**src/rtl/bus_arbiter.sv**
```systemverilog
// bus_arbiter
// Round-robin arbiter and transaction sequencer that shares one memory DMA
// port among several caches. One cache at a time owns the bus for a whole
// block transaction of beats_lp beats. The owner's request beats go to
// memory, and read response beats come back to the owner only.
//
// Ports:
//   clk_i, nreset_i       clock, asynchronous active-low reset
//   cb_valid_i/cb_yumi_o  per-cache beat request valid / beat accepted
//   cb_pkt_i              per-cache packet {addr[31:0], we, wdata}, cache i
//                         in slice [i*pw_lp +: pw_lp]
//   mem_ready_i           memory can accept a beat
//   mem_valid_o/we/addr/wdata  beat presented to memory
//   mem_valid_i/data_i    memory read response beat
//   cb_valid_o/cb_data_o  one-hot response valid to owner, broadcast data
//   busy_o                a transaction is in progress
//   owner_o               current or last owner index
//   err_o                 sticky unexpected-response flag
module bus_arbiter #(
   parameter int num_caches_p     = 2,
   parameter int block_size_p     = 8,
   parameter int dma_data_width_p = 2
) (
   input  logic                                              clk_i,
   input  logic                                              nreset_i,
   input  logic [num_caches_p-1:0]                           cb_valid_i,
   output logic [num_caches_p-1:0]                           cb_yumi_o,
   input  logic [num_caches_p*(33+32*dma_data_width_p)-1:0]  cb_pkt_i,
   input  logic                                              mem_ready_i,
   output logic                                              mem_valid_o,
   output logic                                              mem_we_o,
   output logic [31:0]                                       mem_addr_o,
   output logic [32*dma_data_width_p-1:0]                    mem_wdata_o,
   input  logic                                              mem_valid_i,
   input  logic [32*dma_data_width_p-1:0]                    mem_data_i,
   output logic [num_caches_p-1:0]                           cb_valid_o,
   output logic [32*dma_data_width_p-1:0]                    cb_data_o,
   output logic                                              busy_o,
   output logic [((num_caches_p > 1) ? $clog2(num_caches_p) : 1)-1:0] owner_o,
   output logic                                              err_o
);

   localparam int beats_lp = block_size_p / dma_data_width_p;
   localparam int dw_lp    = 32 * dma_data_width_p;
   localparam int pw_lp    = 33 + dw_lp;
   localparam int ow_lp    = (num_caches_p > 1) ? $clog2(num_caches_p) : 1;
   localparam int cw_lp    = $clog2(beats_lp + 1);

   localparam logic [cw_lp-1:0] beatsC = cw_lp'(beats_lp);
   localparam logic [cw_lp-1:0] lastC  = cw_lp'(beats_lp - 1);
   localparam logic [ow_lp-1:0] maxIdxC = ow_lp'(num_caches_p - 1);

   typedef enum logic [1:0] {
      IDLE = 2'd0,
      SEND = 2'd1,
      RECV = 2'd2
   } state_e;

   state_e           state_q, state_d;
   logic [ow_lp-1:0] owner_q, owner_d;
   logic [ow_lp-1:0] ptr_q, ptr_d;
   logic [cw_lp-1:0] tx_q, tx_d;
   logic [cw_lp-1:0] rx_q, rx_d;
   logic             we_q, we_d;
   logic             err_q, err_d;

   logic [pw_lp-1:0] ownerPkt;
   logic [31:0]      pktAddr;
   logic             pktWe;
   logic [dw_lp-1:0] pktWdata;
   logic             ownerValid;
   logic             accept;
   logic             respOk;
   logic [cw_lp-1:0] rxNext;
   logic             weNow;
   logic [ow_lp-1:0] winner;
   logic             found;

   assign ownerPkt   = cb_pkt_i[int'(owner_q)*pw_lp +: pw_lp];
   assign pktAddr    = ownerPkt[pw_lp-1 -: 32];
   assign pktWe      = ownerPkt[dw_lp];
   assign pktWdata   = ownerPkt[dw_lp-1:0];
   assign ownerValid = cb_valid_i[owner_q];

   assign accept = (state_q == SEND) & ownerValid & mem_ready_i;

   // A response is only legitimate once the first beat of a read has been
   // accepted (tx_q != 0 makes we_q meaningful) and not all beats are back yet.
   assign respOk = mem_valid_i & (state_q != IDLE) & (tx_q != '0) & ~we_q
                   & (rx_q != beatsC);
   assign rxNext = rx_q + cw_lp'(respOk);

   // On the first beat we_q is not yet latched, so direction comes from the packet.
   assign weNow = (tx_q == '0) ? pktWe : we_q;

   // First requester at or after the round-robin pointer, wrapping around.
   always_comb begin
      winner = ptr_q;
      found  = 1'b0;
      for (int k = 0; k < num_caches_p; k++) begin
         if (!found && cb_valid_i[(int'(ptr_q) + k) % num_caches_p]) begin
            winner = ow_lp'((int'(ptr_q) + k) % num_caches_p);
            found  = 1'b1;
         end
      end
   end

   // Next-state logic for the transaction FSM and its counters.
   always_comb begin
      state_d = state_q;
      owner_d = owner_q;
      ptr_d   = ptr_q;
      tx_d    = tx_q;
      rx_d    = rxNext;
      we_d    = we_q;
      err_d   = err_q | (mem_valid_i & ~respOk);

      case (state_q)
         IDLE: begin
            if (found) begin
               state_d = SEND;
               owner_d = winner;
               ptr_d   = (winner == maxIdxC) ? '0 : winner + ow_lp'(1);
            end
         end
         SEND: begin
            if (accept) begin
               tx_d = tx_q + cw_lp'(1);
               if (tx_q == '0) begin
                  we_d = pktWe;
               end
               if (tx_q == lastC) begin
                  if (weNow || (rxNext == beatsC)) begin
                     state_d = IDLE;
                  end else begin
                     state_d = RECV;
                  end
               end
            end
         end
         RECV: begin
            if (rxNext == beatsC) begin
               state_d = IDLE;
            end
         end
         default: begin
            state_d = IDLE;
         end
      endcase

      if (state_d == IDLE) begin
         tx_d = '0;
         rx_d = '0;
      end
   end

   // Per-cache handshake outputs go to the owner only.
   always_comb begin
      cb_yumi_o           = '0;
      cb_valid_o          = '0;
      cb_yumi_o[owner_q]  = accept;
      cb_valid_o[owner_q] = respOk;
   end

   assign mem_valid_o = (state_q == SEND) & ownerValid;
   assign mem_we_o    = mem_valid_o & pktWe;
   assign mem_addr_o  = mem_valid_o ? pktAddr : '0;
   assign mem_wdata_o = mem_valid_o ? pktWdata : '0;
   assign cb_data_o   = mem_data_i;
   assign busy_o      = (state_q != IDLE);
   assign owner_o     = owner_q;
   assign err_o       = err_q;

   // State registers.
   always_ff @(posedge clk_i or negedge nreset_i) begin
      if (!nreset_i) begin
         state_q <= IDLE;
         owner_q <= '0;
         ptr_q   <= '0;
         tx_q    <= '0;
         rx_q    <= '0;
         we_q    <= 1'b0;
         err_q   <= 1'b0;
      end else begin
         state_q <= state_d;
         owner_q <= owner_d;
         ptr_q   <= ptr_d;
         tx_q    <= tx_d;
         rx_q    <= rx_d;
         we_q    <= we_d;
         err_q   <= err_d;
      end
   end

endmodule

```
**config.mk**
```make
export PLATFORM = asap7
export DESIGN_NAME = bus_arbiter
export DESIGN_NICKNAME = d
export VERILOG_FILES = /design/src/rtl/bus_arbiter.sv
export SDC_FILE = /design/constraint.sdc
export NUM_CORES = 1
export LEC_CHECK = 0
export ABC_AREA = 1
export BUFFER_PORTS_ARGS = -buffer_cell BUFx2_ASAP7_75t_R
export CAP_MARGIN = 20
export CORE_AREA = 1 1 13.9 14.1
export CORNER = TC
export CTS_CLUSTER_SIZE = 16
export DETAILED_ROUTE_END_ITERATION = 8
export DIE_AREA = 0 0 14.9 15.1
export PLACE_DENSITY = 0.65
export SLEW_MARGIN = 20
export SYNTH_ARGS = -nofsm -noshare
export SYNTH_HDL_FRONTEND = slang
export SYNTH_SLANG_ARGS = --single-unit
```
**constraint.sdc**
```tcl
# times in ps, capacitances in fF
create_clock -name clk_i -period 625 [get_ports clk_i]
set_clock_uncertainty 10 [all_clocks]
set_input_delay 62.5 -clock clk_i [delete_from_list [all_inputs] [get_ports clk_i]]
set_output_delay 62.5 -clock clk_i [all_outputs]
set_load 2 [all_outputs]
```
Yosys cells after proc, flatten, opt, wreduce, memory -nomap -nowiden --
Index checks and enable logic that the tools add are counted.
Cells by class: add/subtract/negate cells 4, equal/unequal tests 5, divide/modulo/power cells 0, bitwise logic cells 14, reduce and logical (&&, ||, !) cells 14, shifts and indexed selects 1, muxes and demuxes 26, $mul 1, $lt $le $gt $ge 4
Operators with widths (count):
- variable part select 194 x 9 -> 97 bit | 1
- two-way mux 64 bit | 1
- two-way mux 32 bit | 1
- two-way mux 1 bit | 13
- two-way mux 3 bit | 4
- two-way mux 2 bit | 5
- bitwise AND 1 bit | 8
- multiplier 1 x 7 -> 8 bit (second input constant) | 1
- one-hot mux 2 bit (3 select lines) | 1
- AND reduction 2 bit | 3
- nonzero test 2 bit | 3
- bitwise AND 2 bit | 2
- zero test 2 bit | 2
- < comparator 1 x 2 -> 1 bit (second input constant) | 2
- adder 3 x 1 -> 3 bit | 1
- adder 3 x 1 -> 3 bit (second input constant) | 1
- equality test 3 x 2 -> 1 bit (second input constant) | 1
- equality test 3 bit (second input constant) | 1
- zero test 3 bit | 1
- < comparator 2 x 3 -> 1 bit (second input constant) | 1
- inequality test 3 bit (second input constant) | 1
- nonzero test 3 bit | 1
- adder 1 bit (second input constant) | 2
- equality test 2 x 1 -> 1 bit (second input constant) | 1
- 9 further kinds | 11
Storage, ports and cells: output and inout port bits 169, ROM bits 0, memories kept 0, word-level logic and storage cells 76, latch bits 0, RAM bits 0, bits of input ports 264, register bits 12

Depth between registers and ports, before layout --
Gate-level depths: netlist (run 1).
depth after elaboration 15, gate-level depth with buffers 8, gate-level depth less buffers 8

Worst setup path before layout (run 1) --
No wires, ideal clock.
kind reg2out, from register state_q[1], to output port mem_wdata_o[23], buffers on the path 3, arrival 246.6 ps, required time 552.5 ps, slack 305.9 ps, stages on the path, launching flop included 8, cells stage by stage DFFASRHQNx1 INVx2 NOR2x2 AND3x4 BUFx6f BUFx3 BUFx2 AND2x2
Between the ends: word-level cells in the longest chain between the ends 3
Ends and longest elaborated chain:
- start, declared | RTL line 59 | state_e state_q, state_d;
- start signal, assigned | RTL line 185 | state_q <= state_d;
- equality test 2 x 1 -> 1 bit | RTL line 165 | assign mem_valid_o = (state_q == SEND) & ownerValid;
- bitwise AND 1 bit | RTL line 165
- two-way mux 64 bit | RTL line 168 | assign mem_wdata_o = mem_valid_o ? pktWdata : '0;
- end, declared | RTL line 33 | output logic [32*dma_data_width_p-1:0] mem_wdata_o,
Every way passes these cells.

Final worst setup path (run 1) --
from register owner_q (netlist: owner_o), to output port mem_addr_o[22]
Between the ends: word-level cells in the longest chain between the ends 4, elaborated cells between the ends (all ways) 6, classes of those cells 1 x mul; 1 x shift; 3 x mux; 1 x bitwise
Ends and longest elaborated chain:
- start, declared | RTL line 60 | logic [ow_lp-1:0] owner_q, owner_d;
- start signal, assigned | RTL line 186 | owner_q <= owner_d;
- parallel branches: the longest is 3 deep, another holds multiplier 1 x 7 -> 8 bit
- two-way mux 32 bit * | RTL line 167 | assign mem_addr_o = mem_valid_o ? pktAddr : '0;
- end, declared | RTL line 32 | output logic [31:0] mem_addr_o,
Every way passes the cells marked *. The select of a mux whose other input is x is not followed.

==> results of run 1 <==
==> cell type report <==
cell class	count	area, um2
fillers	870	102
well taps	96	2.80
clock buffers	3	0.306
multi-input cells	350	32.5
tie cells	12	0.525
flip-flops and latches	12	4.55
inverters	15	0.714
repair buffers	308	23.0
==> how the worst max path moves through the flow <==
stage          cells after the start  slack, ps               to       start
6_report                           5        132   mem_addr_o[22]     owner_o
5_1_grt                            6        113     cb_yumi_o[0]     owner_o
4_1_cts                            6        118     cb_yumi_o[1]     owner_o
3_5_place_dp                       6        173     cb_yumi_o[1]     owner_o
3_3_place_gp                       6        174     cb_yumi_o[1]     owner_o
2_1_floorplan                      7        306  mem_wdata_o[23]  state_q[1]
==> power groups by stage <==
| stage | registers [mW] | logic [mW] | clock network (mW) |
|---|---|---|---|
| global placement | 0.0459 | 0.537 | 0 |
| finish | 0.0454 | 0.543 | 0.0157 |
| detailed placement | 0.0461 | 0.538 | 0 |
| floorplan | 0.0423 | 0.425 | 0 |
| global route | 0.0464 | 0.569 | 0.0167 |
| CTS | 0.0456 | 0.539 | 0.0159 |
==> per-layer routing <==
metal	track usage, %	part of all wire (%)	vias to the layer above
M7	0	0	-
M3	12.2	36	392
M5	4.94	13	62
M1	-	-	1874
M4	2.96	12	237
M2	17.1	35	2151
M6	2.56	3.2	2
==> stage by stage <==
stage | hold slack, ps | total power [mW] | util, %
global route | 5.74 | 0.632 | 38.6
CTS | 6.06 | 0.600 | 38.2
global placement | 47.7 | 0.583 | 38.1
floorplan | 31.3 | 0.467 | -
detailed placement | 48.5 | 0.584 | 38.1
finish | 5.96 | 0.605 | 38.6
==> sequential cells by signal, summed over array words and instances, names as in the netlist <==
| signal | count |
|---|---|
| we_q | 1 |
| rx_q | 3 |
| state_q | 2 |
| tx_q | 3 |
| ptr_q | 1 |
| owner_o | 1 |
| err_o | 1 |
==> kinds of logic after synthesis <==
group / synth area share [%]
compound gates: 24.4
xor+xnor: 0.744
buf+inv: 17.8
flops: 10.1
simple gates: 46.9
other cells: 0.0971
==> synth_stat cells, drive strengths merged <==
cell type and n:
NOR3 1, AO21 99, NOR2 11, NAND3 4, AOI21 9, XNOR2 1, AND3 2, OR3 1
XOR2 1, DFFASRHQN 12, TIEHI 1, OA21 1, OAI21 8, AND2 199, INV 15, OA211 2
BUF 98, NAND2 11
==> layout by cell type (no fill, tap or decap), types with 2 or more instances in the layout <==
cell type    Yosys  layout
INVx1           13      12
DFFASRHQNx1     12      12
BUFx2           94     304
BUFx4            0       3
TIEHIx1          1      12
NAND2x1         10      10
NOR2x2           2       2
AOI21x1          9       9
AO21x1          99      99
OAI21x1          8       8
BUFx3            2       2
INVx2            2       2
NAND3x2          3       3
OA211x2          2       2
BUFx16f          0       2
NOR2x1           9       9
AND2x2         198     198
==> run metrics, run 1 <==
cts repair resizes=0; IO buf count=304; n_diodes=0; share of layout cells above drive strength 1=74.9%; clock latency on the worst-skew pair=48 ps; IO Pins=433; hold_buf cts=0; Max IR drop VDD=~2100 uV; worst-case reg-to-reg path depth=7; maximum clock path buffer count=2; all-layer global routing usage=around 8%; Synth top area share=38.4%; H-tree depth=1; first-pass GRT wire length=roughly 2300 um; fin nets=966; Clock power frac=around 2.6%; Die Area=225 um2; vias in the first global route=4,497; hold violation count in the final report=0; slowest cell on the critical path=AND3x4; Final Non-Filler Cells=796; cell accounting for the most synthesized area=AND2x2; Die Wd=approximately 15 um; setup total negative slack=0 ps; Avg Inst Size Synth=0.0946 um2; WL final=1520 um; Via Count=4,718; reg-to-reg startpoint=owner_o; CTS root buf=BUFx4; P_int=around 0.33 mW; Final ANT Viol Nets=0; RSZ-0062 raised after global routing=false; dpl hpwl=between 1000 and 1500 um; M2 wire length=537 um; Mapped Area=45.1 um2; routed vias/inst=5.93; Initial Utilization=a little over a quarter; initial detailed-routing violation count=109; TritonCTS buffer count=3; crit path buf inv count=2; drt first pass iters=3; Tmin final=roughly 490 ps; Clock transition at path regs=around 16 ps; fin. max-slew vios=0; final setup margin=132 ps; Flop pwr share=7.5%; Seq/Total Area, Yosys=10.1%; Comb power frac=89.9%; total clock sinks=12; Rel. slew slack=15.4%; CP Capture Type=output port; P_leak=57.6 nW; M4 routed WL=between 150 and 200 um; Syn-to-layout area delta=42.8%; worst stage delay on the critical path=77 ps; Slew @ Worst Pin=approximately 270 ps; Worst R2R End=tx_q[1]; largest net degree at the start of global routing=102; total grt overflow=0; #FFs+latches synth=12; max-cap violation count=0; die height=15.1 um; Min-Delay Path Class=primary input to async pin; worst path arrival time=421 ps; Gate Count Post-Synth=476; Pwr Density=9400 nW/um2; Post-Place Cells=791; drt wl/cell=1.91 um; Synth cell types=26; drc violations=0; postcts setup bufs=0; Post-DP Area=approximately 63 um2; core footprint=167 um2; type of origin of the critical path=register; CP Class=register to output port; worst-path cell chain=INVx3, NAND2x1, AND3x4, AND2x2, BUFx2; fmax=just over 2000 MHz; Top delay family on crit path=simple AND/OR/NAND/NOR gates; final setup violation count=0; GP Congestion=0.575; synth top area cells=AND2x2 38%, AO21x1 19%, BUFx2 15%; Tcrit/Tclk final=between 70% and 80%; Final Instance Area=between 60 and 70 um2; TritonCTS clock tree=done; reg2reg setup slack=236 ps; num rows=48; pre-CTS WS=173 ps; Net Sw Frac=45.3%; critical path peak fanout=101; status=complete, no violations; worst path required time=553 ps; M3 wire len=552 um; P_sw=0.274 mW; Syn. warnings=1
Power figures use the tool's default switching activity.
==> run 2: changes to the inputs <==
--- a/config.mk
+++ b/config.mk
@@ -8,12 +8,12 @@
 export ABC_AREA = 1
 export BUFFER_PORTS_ARGS = -buffer_cell BUFx2_ASAP7_75t_R
 export CAP_MARGIN = 20
-export CORE_AREA = 1 1 13.9 14.1
+export CORE_AREA = 1 1 13.7 13.9
 export CORNER = TC
 export CTS_CLUSTER_SIZE = 16
 export DETAILED_ROUTE_END_ITERATION = 8
-export DIE_AREA = 0 0 14.9 15.1
-export PLACE_DENSITY = 0.65
+export DIE_AREA = 0 0 14.7 14.9
+export PLACE_DENSITY = 0.69
 export SLEW_MARGIN = 20
 export SYNTH_ARGS = -nofsm -noshare
 export SYNTH_HDL_FRONTEND = slang
==> constraint.sdc (replaced) <==
# times in ps, capacitances in fF
create_clock -name clk_i -period 420 [get_ports clk_i]
set_clock_uncertainty 10 [all_clocks]
set_input_delay 42 -clock clk_i [delete_from_list [all_inputs] [get_ports clk_i]]
set_output_delay 42 -clock clk_i [all_outputs]
set_load 2 [all_outputs]
==> run metrics, run 2 (synthesis gave the netlist of run 1 again) <==
status=complete, no violations; fmax=2430 MHz; max-cap violation count=0; TritonCTS clock tree=done; fin. max-slew vios=0; drc violations=0; drt first pass iters=4; reg-to-reg startpoint=owner_o; Rel. slew slack=25.7%; CTS root buf=BUFx4; Max IR drop VDD=3220 uV; n_diodes=0; Slew @ Worst Pin=238 ps; largest net degree at the start of global routing=84; all-layer global routing usage=8.56%; clock latency on the worst-skew pair=about 48 ps; total grt overflow=0; Min-Delay Path Class=primary input to register; commonest non-fill, non-tap cells in the layout=306 x BUFx2, 198 x AND2x2, 99 x AO21x1; critical path peak fanout=83; fin util=40.1%; Initial Utilization=28.1%; setup total negative slack=0 ps; maximum clock path buffer count=2; WL final=1640 um; Die Wd=14.7 um; drt wl/cell=2.06 um; Die Area=219 um2; H-tree depth=1; cts repair resizes=0; commonest non-fill, non-tap cell in the layout=BUFx2; largest registers=rx_q (3), tx_q (3), state_q (2); share of layout cells above drive strength 1=approximately 75%; GP Congestion=0.564; hold_sp=mem_valid_i; Syn-to-layout area delta=42.6%; P_leak=between 50 and 60 nW; Final ANT Viol Nets=0; Pwr Density=13,900 nW/um2; Via Count=between 4,000 and 5,000; first-pass GRT wire length=2410 um; worst hold stages=2; IO Pins=433; IO buf count=304; vias in the first global route=4,460; Tcrit/Tclk final=a little over nine tenths; worst path arrival time=359 ps; core footprint=approximately 160 um2; type of origin of the critical path=register; Tmin final=between 400 and 500 ps; worst path required time=about 370 ps; Clock transition at path regs=16 ps; die height=14.9 um; TritonCTS buffer count=3; CP Class=register to output port; dpl hpwl=1410 um; Critical Path Source=owner_o; worst-case reg-to-reg path depth=7; num rows=47; routed vias/inst=roughly 6; CP Capture Type=output port; total power=0.894 mW; RSZ-0062 raised after global routing=false; total clock sinks=12; final setup violation count=0; hold violation count in the final report=0; initial detailed-routing violation count=151; hold_ws=7.43 ps; fin nets=970
## run 2: cell types whose count changed in the layout (fill, tap and decap cells not counted), sizes merged
cell	delta
BUF	+4
## run 2: routing by layer
metal,vias to the layer above,global-route usage [%],wire length [um]
M1,1882,-,-
M2,2103,16.2,502
M3,405,12.9,555
M4,266,6.95,329
M5,22,6.85,241
M6,0,0.830,14
M7,-,0,0
## run 2: worst paths after layout
check	endpoint	slack (ps)
max in group asynchronous	tx_q[2]	369
setup reg to reg	tx_q[1]	83
min in group asynchronous	tx_q[1]	15
hold / removal	err_o	7
setup / recovery	mem_addr_o[13]	9
hold reg to reg	ptr_q	48
## run 2: metrics by stage
stage	setup WS (ps)	cell area, um2	instances
6_report	8.54	64.2	798
5_1_grt	3.46	64.2	798
4_1_cts	17.7	64.2	797
3_5_place_dp	71.3	63.8	793
3_3_place_gp	75.3	63.8	793
2_1_floorplan	121	45.5	487
## run 2: repair_timing
item	in CTS	in global routing
setup buffers	0	0
hold buffers	1	1
hold endpoints to repair	12	2
## run 2: area by class of cell
cell class	count	area (um2)
tap	94	2.74
timing repair buffer	312	22.9
sequential	12	4.55
clock buffer	3	0.306
fill	854	96.1
inverter	15	0.714
tie	12	0.525
multi-input combinational	350	32.5
## run 2: where the power goes
part	internal (mW)	leakage (nW)	total, mW	switching (mW)
Combinational	0.424	54.8	0.802	0.378
Sequential	0.0478	2.03	0.0675	0.0197
Clock	0.0129	0.358	0.0237	0.0108
## run 2: critical path, cell delays in order (launching register included)
cell and delay (ps):
DFFASRHQNx1 72, BUFx3 56, AND2x2 60, AO21x1 26, AND2x2 23, BUFx2 23
==> run 3: changes to the inputs <==
--- a/config.mk
+++ b/config.mk
@@ -13,7 +13,7 @@
 export CTS_CLUSTER_SIZE = 16
 export DETAILED_ROUTE_END_ITERATION = 8
 export DIE_AREA = 0 0 14.7 14.9
-export PLACE_DENSITY = 0.69
+export PLACE_DENSITY = 0.73
 export SLEW_MARGIN = 20
 export SYNTH_ARGS = -nofsm -noshare
 export SYNTH_HDL_FRONTEND = slang
==> run metrics, run 3 (synthesis gave the netlist of run 1 again) <==
status=complete, no violations; Min-Delay Path Class=primary input to register; clock latency on the worst-skew pair=between 40 and 50 ps; maximum clock path buffer count=2; Final ANT Viol Nets=0; share of layout cells above drive strength 1=75.1%; setup total negative slack=0 ps; fmax=2630 MHz; P_leak=roughly 57 nW; fin. max-slew vios=0; Via Count=4,785; largest net degree at the start of global routing=56; GP Congestion=0.604; all-layer global routing usage=8.17%; Rel. slew slack=between 40% and 50%; Tmin final=380 ps; worst hold stages=2; routed vias/inst=5.98; IO buf count=304; max-cap violation count=0; final setup violation count=0; Syn-to-layout area delta=43.0%; Pwr Density=14,000 nW/um2; total grt overflow=0; pre-CTS WS=96.9 ps; drc violations=0; Clock transition at path regs=17 ps; H-tree depth=1; worst-case reg-to-reg path depth=6; IO Pins=433; postcts setup bufs=0; Worst Hold Endpoint=err_o; Tcrit/Tclk final=90.5%; WL final=between 1500 and 2000 um; RSZ-0062 raised after global routing=false; Slew @ Worst Pin=about 170 ps; worst path arrival time=about 330 ps; fin nets=971; drt wl/cell=1.97 um; Initial Utilization=28.1%; dpl hpwl=between 1000 and 1500 um; final setup margin=39.9 ps; CP Class=register to output port; initial detailed-routing violation count=114; TritonCTS buffer count=3; Die Wd=14.7 um; first-pass GRT wire length=2330 um; TritonCTS clock tree=done; commonest non-fill, non-tap cells in the layout=306 x BUFx2, 198 x AND2x2, 99 x AO21x1; critical path peak fanout=28; num rows=47; hold violation count in the final report=0; Worst R2R End=tx_q[0]; die height=14.9 um; commonest non-fill, non-tap cell in the layout=BUFx2; total clock sinks=12; type of origin of the critical path=register; CTS root buf=BUFx4; CP Capture Type=output port; core footprint=160 um2; Max IR drop VDD=between 3000 and 4000 uV; reg-to-reg startpoint=state_q[1]; # fillers=834; vias in the first global route=4,668; drt first pass iters=4; hold_sp=mem_valid_i; largest registers=rx_q (3), tx_q (3), state_q (2); reg2reg setup slack=103 ps; worst path required time=368 ps; Die Area=219 um2; n_diodes=0
[run 3: cell types whose count changed in the layout (fill, tap and decap cells not counted)]
cell    before  now
BUFx3        4    6
BUFx8        0    1
BUFx6f       2    1
[run 3: worst max-delay path by stage]
stage	from	end	slack, ps	cells after the start
floorplan	state_q[1]	mem_wdata_o[23]	121	7
global placement	owner_o	rx_q[1]	99	8
detailed placement	state_q[1]	mem_wdata_o[42]	97	6
CTS	state_q[1]	cb_yumi_o[0]	41	6
global route	state_q[1]	cb_yumi_o[1]	27	6
finish	state_q[1]	mem_wdata_o[42]	40	6
[run 3: what timing repair did]
item                                    4_1_cts  5_1_grt
endpoints found under the hold margin        12        0
endpoints found under the setup margin        0        0
hold buffers                                  2        0
gates resized for setup                       0        0
[run 3: worst max-delay path, cell delays in order (launching register included)]
cell and delay (ps):
DFFASRHQNx1 83, INVx2 20, NOR2x2 15, AND3x4 54
BUFx3 47, AND2x2 30, BUFx2 21
[run 3: final cells by class]
| class | instances | area (um2) | area share (%) |
|---|---|---|---|
| multi-input cells | 350 | 32.5 | 50.4 |
| repair buffers | 313 | 23.0 | 35.7 |
| flip-flops and latches | 12 | 4.55 | 7.06 |
| well taps | 94 | 2.74 | 4.25 |
| inverters | 15 | 0.714 | 1.11 |
| tie cells | 12 | 0.525 | 0.814 |
| clock buffers | 4 | 0.481 | 0.747 |
[run 3: through the flow]
step                total power, mW  utilization, %  instance area [um2]  instances  hold WS (ps)
floorplan                     0.695               -                 45.5        487          10.8
global placement              0.872            39.8                 63.8        794          37.8
detailed placement            0.873            39.8                 63.8        794          37.8
CTS                           0.907            40.2                 64.4        800          5.32
global route                  0.943            40.2                 64.4        800          4.74
finish                        0.902            40.2                 64.4        800          5.79
[run 3: where the power goes]
group / total (mW) / switching [mW] / internal, mW
clock network: 0.0323 / 0.0116 / 0.0207
logic: 0.802 / 0.380 / 0.422
registers: 0.0678 / 0.0200 / 0.0478
[run 3: routing by layer]
metal / wire length [um] / GRT usage [%] / vias to the layer above
M1: - / - / 1885
M2: 534 / 17.3 / 2200
M3: 583 / 13.3 / 398
M4: 233 / 3.60 / 238
M5: 179 / 5.15 / 64
M6: 45 / 2.43 / 0
M7: 0 / 0 / -
